`config.mk`:
```
export PLATFORM = ihp-sg13g2
export DESIGN_NAME = floppy_sector_engine
export DESIGN_NICKNAME = d
export VERILOG_FILES = /design/src/rtl/floppy_pkg.sv /design/src/rtl/floppy_crc16.sv /design/src/rtl/floppy_sector_engine.sv
export SDC_FILE = /design/constraint.sdc
export NUM_CORES = 2
export LEC_CHECK = 0
export BUFFER_PORTS_ARGS = -buffer_cell sg13g2_buf_2
export CORE_ASPECT_RATIO = 1.2
export CORE_MARGIN = 20
export CORE_UTILIZATION = 65
export CTS_BUF_LIST = sg13g2_buf_16
export CTS_CLUSTER_DIAMETER = 60
export DETAILED_ROUTE_END_ITERATION = 10
export MAX_ROUTING_LAYER = Metal4
export PLACE_DENSITY_LB_ADDON = 0.05
export SLEW_MARGIN = 20
export SYNTH_ARGS = -nofsm -noshare
export SYNTH_HDL_FRONTEND = slang
export SYNTH_SLANG_ARGS = --single-unit
```
`constraint.sdc`:
```
create_clock -name clk -period 2.4 [get_ports clk]
set_input_delay 0.36 -clock clk [delete_from_list [all_inputs] [get_ports clk]]
set_output_delay 0.36 -clock clk [all_outputs]
set_load 0.01 [all_outputs]
```
`src/rtl/floppy_pkg.sv`:
```
// floppy_pkg: shared state encoding, error codes and CRC constants for the sector engine
package floppy_pkg;
  typedef enum logic [2:0] {IDLE, LOAD, SPINUP, SEEK, XFER_RD, DRAIN, XFER_WR, FIN} state_t;
  localparam logic [1:0] ERR_NONE = 2'd0;
  localparam logic [1:0] ERR_IDX = 2'd1;
  localparam logic [1:0] ERR_CRC = 2'd2;
  localparam logic [1:0] ERR_DRV = 2'd3;
  localparam logic [15:0] CRC_POLY = 16'h1021;
  localparam logic [15:0] CRC_INIT = 16'hFFFF;
endpackage

```
`src/rtl/floppy_crc16.sv`:
```
// floppy_crc16: word-wide CRC-16-CCITT accumulator, data bits folded in MSB-first
module floppy_crc16 import floppy_pkg::*; #(
  parameter int DATA_W = 16
) (
  input  logic              clk,
  input  logic              rst,
  input  logic              clr,
  input  logic              en,
  input  logic [DATA_W-1:0] data,
  output logic [15:0]       crc
);
  logic [15:0] nxt;
  always_comb begin
    nxt = crc;
    for (int i = DATA_W - 1; i >= 0; i--)
      nxt = {nxt[14:0], 1'b0} ^ ((nxt[15] ^ data[i]) ? CRC_POLY : 16'h0000);
  end
  always_ff @(posedge clk) crc <= (rst || clr) ? CRC_INIT : en ? nxt : crc;
endmodule

```
`src/rtl/floppy_sector_engine.sv`:
```
// floppy_sector_engine: multi-drive sector read/write engine with motor hold; FLOPPY_CRC_EN adds CRC-16 sector check
module floppy_sector_engine import floppy_pkg::*; #(
  parameter int DATA_W       = 16,
  parameter int SECTOR_WORDS = 128,
  parameter int NUM_DRIVES   = 2,
  parameter int SPINUP_CYC   = 1000,
  parameter int MOTOR_HOLD   = 5000,
  parameter int IDX_TIMEOUT  = 5,
  parameter int DRV_W        = NUM_DRIVES > 1 ? $clog2(NUM_DRIVES) : 1
) (
  input  logic                  clk,
  input  logic                  rst,
  input  logic                  cmd_valid,
  output logic                  cmd_ready,
  input  logic                  cmd_write,
  input  logic [DRV_W-1:0]      cmd_drive,
  input  logic [7:0]            cmd_sector,
  input  logic [DATA_W-1:0]     wr_data,
  input  logic                  wr_valid,
  output logic                  wr_ready,
  output logic [DATA_W-1:0]     rd_data,
  output logic                  rd_valid,
  input  logic                  rd_ready,
  output logic                  done,
  output logic                  error,
  output logic [1:0]            err_code,
  output logic [NUM_DRIVES-1:0] motor_on,
  output logic [NUM_DRIVES-1:0] drive_sel,
  output logic                  read_gate,
  output logic                  write_gate,
  input  logic                  index_pulse,
  input  logic                  disk_sector_start,
  input  logic [7:0]            disk_sector_id,
  input  logic [DATA_W-1:0]     disk_rd_data,
  input  logic                  disk_rd_valid,
  output logic [DATA_W-1:0]     disk_wr_data,
  output logic                  disk_wr_valid,
  input  logic                  disk_wr_ready
);
  localparam int AW = $clog2(SECTOR_WORDS);
  localparam int SW = $clog2(SPINUP_CYC + 1);
  localparam int HW = $clog2(MOTOR_HOLD + 1);
  localparam int IW = $clog2(IDX_TIMEOUT + 1);
  state_t state, nxt;
  logic wr_q, warm, idx_q;
  logic [7:0] sec_q;
  logic [AW-1:0] ptr;
  logic [SW-1:0] spin_cnt;
  logic [HW-1:0] hold_cnt;
  logic [IW-1:0] idx_cnt;
  logic [DATA_W-1:0] mem [SECTOR_WORDS];
  logic [DATA_W-1:0] buf_q, tail_word;
  logic accept, bad_drv, last, match, idx_rise, seek_to, crc_err, crc_bad, tail;
  logic ld_step, rd_step, wr_step, dr_step, rd_end, wr_end;
  assign accept   = cmd_valid && state == IDLE;
  assign bad_drv  = int'(cmd_drive) >= NUM_DRIVES;
  assign last     = ptr == AW'(SECTOR_WORDS - 1);
  assign match    = disk_sector_start && disk_sector_id == sec_q;
  assign idx_rise = index_pulse && !idx_q;
  assign seek_to  = state == SEEK && !match && idx_rise && idx_cnt == IW'(IDX_TIMEOUT - 1);
  assign ld_step  = state == LOAD && wr_valid;
  assign rd_step  = state == XFER_RD && disk_rd_valid;
  assign wr_step  = state == XFER_WR && disk_wr_ready;
  assign dr_step  = state == DRAIN && rd_ready;
  assign crc_err  = rd_end && crc_bad;
`ifdef FLOPPY_CRC_EN
  logic crc_ph;
  logic [15:0] crc;
  floppy_crc16 #(.DATA_W(DATA_W)) u_crc (
    .clk(clk), .rst(rst), .clr(accept), .en((rd_step || wr_step) && !crc_ph),
    .data(state == XFER_RD ? disk_rd_data : buf_q), .crc(crc)
  );
  assign tail      = crc_ph;
  assign tail_word = DATA_W'(crc);
  assign rd_end    = rd_step && crc_ph;
  assign wr_end    = wr_step && crc_ph;
  assign crc_bad   = 16'(disk_rd_data) != crc;
  always_ff @(posedge clk)
    crc_ph <= (rst || accept) ? 1'b0 : ((rd_step || wr_step) && last && !crc_ph) ? 1'b1 :
              (rd_end || wr_end) ? 1'b0 : crc_ph;
`else
  assign tail      = 1'b0;
  assign tail_word = '0;
  assign rd_end    = rd_step && last;
  assign wr_end    = wr_step && last;
  assign crc_bad   = 1'b0;
`endif
  assign buf_q         = mem[ptr];
  assign cmd_ready     = state == IDLE;
  assign wr_ready      = state == LOAD;
  assign rd_valid      = state == DRAIN;
  assign rd_data       = rd_valid ? buf_q : '0;
  assign done          = state == FIN;
  assign read_gate     = state == SEEK || state == XFER_RD;
  assign write_gate    = state == XFER_WR;
  assign disk_wr_valid = state == XFER_WR;
  assign disk_wr_data  = disk_wr_valid ? (tail ? tail_word : buf_q) : '0;
  always_comb begin
    nxt = state;
    case (state)
      IDLE:    if (accept && !bad_drv) nxt = cmd_write ? LOAD : motor_on[cmd_drive] ? SEEK : SPINUP;
      LOAD:    if (ld_step && last) nxt = warm ? SEEK : SPINUP;
      SPINUP:  if (spin_cnt == SW'(SPINUP_CYC - 1)) nxt = SEEK;
      SEEK:    nxt = match ? (wr_q ? XFER_WR : XFER_RD) : seek_to ? IDLE : SEEK;
      XFER_RD: if (rd_end) nxt = crc_bad ? IDLE : DRAIN;
      DRAIN:   if (dr_step && last) nxt = FIN;
      XFER_WR: if (wr_end) nxt = FIN;
      default: nxt = IDLE;
    endcase
  end
  always_ff @(posedge clk)
    if ((ld_step || rd_step) && !tail) mem[ptr] <= state == LOAD ? wr_data : disk_rd_data;
  always_ff @(posedge clk) begin
    if (rst) begin
      state <= IDLE;
      {wr_q, warm, idx_q, error} <= '0;
      sec_q <= '0;
      ptr <= '0;
      spin_cnt <= '0;
      hold_cnt <= '0;
      idx_cnt <= '0;
      motor_on <= '0;
      drive_sel <= '0;
      err_code <= ERR_NONE;
    end else begin
      state <= nxt;
      idx_q <= index_pulse;
      error <= seek_to || crc_err || (accept && bad_drv);
      spin_cnt <= state == SPINUP ? spin_cnt + 1'b1 : '0;
      idx_cnt <= state != SEEK ? '0 : idx_rise ? idx_cnt + 1'b1 : idx_cnt;
      if (ld_step || ((rd_step || wr_step) && !tail) || dr_step) ptr <= ptr + 1'b1;
      if (accept) err_code <= bad_drv ? ERR_DRV : ERR_NONE;
      else if (seek_to) err_code <= ERR_IDX;
      else if (crc_err) err_code <= ERR_CRC;
      if (accept && !bad_drv) begin
        wr_q <= cmd_write;
        sec_q <= cmd_sector;
        warm <= motor_on[cmd_drive];
        ptr <= '0;
        motor_on <= NUM_DRIVES'(1) << cmd_drive;
        drive_sel <= NUM_DRIVES'(1) << cmd_drive;
      end else if (state != IDLE && nxt == IDLE) hold_cnt <= HW'(MOTOR_HOLD);
      else if (state == IDLE && !accept && motor_on != '0) begin
        hold_cnt <= hold_cnt - 1'b1;
        if (hold_cnt < HW'(2)) begin
          motor_on <= '0;
          drive_sel <= '0;
          hold_cnt <= '0;
        end
      end
    end
  end
endmodule
```
### After elaboration in Yosys (flattened, before gate mapping)

Memories as Yosys holds them, arrays and structs flattened. A register that Yosys moved wholly into a read port is not among the register bits.
Index checks and enable logic that the tools add are counted.

| storage, ports and cells | value |
|---|---|
| flip-flop bits (word level) | 51 |
| bits in writable memories | 2048 |
| bits of input ports | 59 |
| output and inout bits | 46 |
| logic and storage cells | 102 |
| memories | 1 |

| operators by class | value |
|---|---|
| $add $sub $neg | 4 |
| order comparisons | 2 |
| equal/unequal tests | 13 |
| shift operators | 1 |
| mux-type cells | 30 |
| bitwise operators | 2 |
| reduce and logical (&&, ||, !) cells | 37 |

Memories:

| name | words | bits a word | rd ports | clocked after Yosys merged registers in | write ports | line | text |
|---|---|---|---|---|---|---|---|
| mem | 128 | 16 | 1 | 1 | 1 | floppy_sector_engine.sv:51 | `logic [DATA_W-1:0] mem [SECTOR_WORDS];` |

Operator list:

| cell | count |
|---|---|
| 2-to-1 mux 16 bit | 3 |
| 2-to-1 mux 13 bit | 3 |
| 2-to-1 mux 3 bit | 7 |
| case mux 3 bit (7 select lines) | 1 |
| logical AND 1 bit | 17 |
| == test 3 bit, second input constant | 5 |
| 2-to-1 mux 2 bit | 7 |
| 2-to-1 mux 7 bit | 2 |
| less-than comparator 13 x 2 -> 1 bit, second input constant | 1 |
| subtractor 13 x 1 -> 13 bit, second input constant | 1 |
| adder 10 x 1 -> 10 bit, second input constant | 1 |
| == test 10 bit, second input constant | 1 |
| == test 8 bit | 1 |
| nonzero test 2 bit | 4 |
| adder 7 x 1 -> 7 bit, second input constant | 1 |
| == test 7 bit, second input constant | 1 |
| 2-to-1 mux 1 bit | 7 |
| == test 3 x 2 -> 1 bit, second input constant | 2 |
| zero test 3 bit | 2 |
| OR reduction 2 bit | 3 |
| logical OR 1 bit | 5 |
| adder 3 x 1 -> 3 bit, second input constant | 1 |
| == test 3 x 1 -> 1 bit, second input constant | 1 |
| zero test 1 bit | 3 |
| other kinds (8) | 9 |

### Depth between registers and ports, before layout

| logic depth | value |
|---|---|
| word-level depth | 13 |
| mapped depth | 12 |
| mapped depth without buffers | 7 |

### Worst setup path after synthesis

No wires, ideal clock.

| timing | value |
|---|---|
| path type | reg-to-output |
| from | reg with a tool-made name |
| to | out disk_wr_data[1] |
| arrival time | 1.368 ns |
| data required time | 2.040 ns |
| setup slack | 0.672 ns |
| cell stages (with the launch flop) | 10 |
| buffers on the path | 4 |
| cell sequence | dfrbpq_1 -> buf_8 -> buf_4 -> buf_8 -> buf_4 -> mux4_1 -> mux4_1 -> a221oi_1 -> nor2b_1 -> nor2_1 |

RTL lines:

| what | line | text |
|---|---|---|
| end, declared | floppy_sector_engine.sv:36 | `output logic [DATA_W-1:0] disk_wr_data,` |

==> summary.txt <==
Placed design
  • Gpl congestion: around 0.70
  • HPWL Detailed: roughly 350000 um
  • DP Cell Count: roughly 12000
  • Pre-CTS setup slack: -0.7132 ns
  • Input/output buffers: 103

Worst setup path
  • Data arrival, critical path: roughly 3 ns
  • Worst Path Required: 2.04 ns
  • Critical path type: flop to output port
  • FF-to-FF path depth: 9
  • Slowest stage cell, crit path: a221oi_1
  • Worst reg2reg setup slack: 0.12 ns
  • Startpoint Class: flop
  • Critical Path Most Common Cell: buf_8
  • CP endpoint kind: output port
  • Reg-to-Reg End: mem[45][7]
  • Crit-path cells: buf_8, buf_1, buf_4, nor2_1, buf_8, buf_8, a22oi_1, nand3_1, buf_2, a221oi_1, buf_4, nor3_2, buf_2
  • Critical path peak fanout: 8
  • Slowest Stage Delay on Critical Path: 0.74 ns
  • Reg2reg start: state[2]

Power and ir drop
  • P_int: roughly 72000 uW
  • Clock share of power: slightly below 40%
  • VDD IR max: 20590 uV
  • Switching Fraction: around 16%
  • Sw Pwr: 14080 uW
  • LEAKAGE: between 5 and 6 uW
  • Power per Cell Area: 385.6 nW/um^2
  • Comb pwr share: about 4.8%
  • Sequential share of power: 55.9%

Yosys
  • Yosys Warn Count: 1
  • Sequential share of the synthesized area: a little under three fifths
  • Mapped Cells: between 9000 and 10000
  • Synth unique cells: 43
  • Avg Inst Size Synth: 19.92 sq um
  • #FFs+latches synth: 2106
  • Synth Cell Area: 182500 sq um

Detailed routing
  • Pre-antenna DRT Iters: 5
  • Via count: between 80000 and 90000
  • Final ANT Viol Nets: 0
  • Routed vias/inst: 6.566
  • WL final: roughly 460000 um
  • DR WL Metal4: about 40000 um
  • Number of DRC markers in iteration 0: 7214
  • Top sig layer: Metal4
  • DRC violation count after routing: 0
  • DRT Metal2 WL: approximately 230000 um
  • WL Metal3: ~190000 um
  • Wire per inst: around 37 um

Floorplanning
  • Die Area: roughly 320000 sq um
  • # IOs: ~110
  • Die W: approximately 520 um
  • Starting density of the core: 65.72%
  • Number of well taps: 0
  • Core area: 277700 sq um
  • FP Rows: between 150 and 200
  • Die H: between 600 and 700 um

Hold path
  • Worst hold path endpoint: drive_sel[1]
  • Hold path cells: 3
  • Worst hold path startpoint: cmd_drive
  • Min-delay worst type: primary input to flop

Timing
  • Pins over their fanout limit: 2
  • Unrepaired setup endpoints after global routing: yes
  • Fin crit share: 142.2%
  • Final setup fails: 32
  • Final hold viol count: 0
  • Worst-margin pin slew: between 0.9 and 1 ns
  • Clock Skew: approximately 0.017 ns
  • Slew Limit Fails: 0
  • Tmin final: 3.412 ns
  • Max Clk Rate: 293.1 MHz
  • Max-slew headroom: a little over three fifths
  • Final worst slack: -1.012 ns

GRT
  • Largest net degree at the start of global routing: 17
  • Vias in the first global route: a little under 80000
  • GRT Total Usage: 24.42%
  • Global-route wire length before repair: between 600000 and 700000 um
  • Global route overflow: 0
  • Initial antenna violation count: 3

Clock network
  • TritonCTS Buffers: between 300 and 400
  • Clock Tree Buf Depth: 4
  • CTS tree: done
  • Clk Latency, worst-skew pair: around 0.46 ns
  • CTS sink count: ~2100
  • Clk root buf: buf_16
  • Clk slew on worst S/H paths: around 0.02 ns
  • CTS H-tree depth: 6

Layout
  • P&R area growth vs syn: 22.13%
  • Share of cells above drive strength 1: between 10% and 20%
  • Nets@finish: 12610
  • Fin cells: 12590

Status
  • Violated checks: fanout limit, setup timing
  • Status: finished, violations left

Run
  • Max cap viols: 0
[layout by cell type (no fill, tap or decap), types with 47 or more instances in the layout]
cell type	instances
a21oi_1	1110
mux4_1	450
nand2b_1	83
dfrbpq_1	2104
buf_2	420
mux2_1	182
a22oi_1	97
buf_4	144
nor2b_1	47
a221oi_1	50
o21ai_1	1131
buf_1	1192
nand3_1	74
buf_8	202
nand2_1	1207
nor2_1	1236
tiehi	2106
buf_16	423
[cells in the mapped netlist, drive strengths merged]
cell type / instances / area [sq um]
nand2b: 86 / 785.6
nor2: 1256 / 9130
xnor2: 17 / 246.8
or4: 3 / 43.55
or3: 3 / 38.10
o21ai: 1131 / 10260
a21oi: 1121 / 10180
nor2b: 49 / 448.2
a22oi: 97 / 1052
nor4: 31 / 359.3
nand3: 74 / 671.3
tiehi: 1 / 7.258
a21o: 15 / 190.5
dfrbpq: 2106 / 103200
nand4: 35 / 381.0
nand3b: 3 / 38.10
and2: 43 / 391.9
xor2: 10 / 145.2
inv: 27 / 148.8
a221oi: 50 / 725.8
buf: 1083 / 14040
mux4: 450 / 17150
and4: 6 / 88.91
nor3: 40 / 362.9
tielo: 1 / 7.258
or2: 14 / 128.8
mux2: 186 / 3375
and3: 7 / 88.91
nand2: 1219 / 8854
[final cells by class]
type,count,area [sq um]
Antenna cell,4,21.77
Clock buffer,373,16920
Clock inverter,11,65.32
Fill cell,10090,54830
Inverter,27,150.6
Multi-Input combinational cell,5946,65500
Sequential cell,2106,103200
Tie cell,2107,15290
Timing Repair Buffer,2019,21760
[power by group through the flow]
stage	sequential [uW]	clock, uW	combinational, uW
floorplan	48400	0	2250
CTS	48000	33500	3950
finish	48000	33800	4140
global route	48000	34800	4400
global placement	48400	0	3800
detailed placement	48400	0	3850
[critical path, delay by kind of cell (launching register included)]
family / cells / cell delay [ns]
simple gates: 3 / 0.38
compound gates: 2 / 0.89
buf+inv: 8 / 1.11
flops: 1 / 0.22
[stage by stage]
step           hold slack, ns  setup TNS [ns]  cell area, sq um  total power (uW)  util (%)
2_1_floorplan          0.2604               0            197800             50610         -
3_3_place_gp           0.2702          -8.479            202700             52190     72.99
3_5_place_dp           0.2753          -11.98            202700             52250     73.00
4_1_cts               0.02145          -23.67            222000             85510     79.95
5_1_grt               0.04330          -28.12            222900             87240     80.26
6_report               0.1559          -22.65            222900             85940     80.26
[timing repair]
action                                  CTS  global route
setup buffers                            42            38
gates resized for setup                 224            73
pin swaps                                70            60
endpoints found under the hold margin    13             0
hold buffers                             11             0
endpoints found under the setup margin   32            48
[logic make-up after synthesis]
kind of cell           synth area share, %
AND/OR/NAND/NOR                      11.95
flip-flops                           56.53
multiplexers                         11.24
buffers and inverters                7.776
XOR/XNOR                            0.2147
other                             0.007953
AO/OA/AOI/OAI                        12.28
[per-layer routing]
metal | vias to the layer above | global-route usage [%]
Metal1 | 38550 | -
Metal2 | 39940 | 44.59
Metal3 | 4185 | 26.74
Metal4 | 0 | 1.417
Metal5 | - | -
[worst max-delay path by stage]
| stage | from | to | slack (ns) | cells past startpoint |
|---|---|---|---|---|
| floorplan | flop | disk_wr_data[1] | 0.67 | 9 |
| global placement | flop | rd_data[6] | -0.59 | 12 |
| detailed placement | flop | rd_data[14] | -0.71 | 15 |
| CTS | flop | rd_data[6] | -0.97 | 13 |
| global route | flop | disk_wr_data[6] | -1.11 | 12 |
| finish | flop | disk_wr_data[6] | -1.01 | 13 |
[state kept, by name, indices dropped and copies added (netlist names), named ones only]
name / count
mem: 2048
hold_cnt: 13
spin_cnt: 10
sec_q: 8
ptr: 7
idx_cnt: 3
state: 3
drive_sel: 2
err_code: 1
error: 1
idx_q: 1
warm: 1
wr_q: 1
Note: power is estimated with default switching activity, not from simulation.
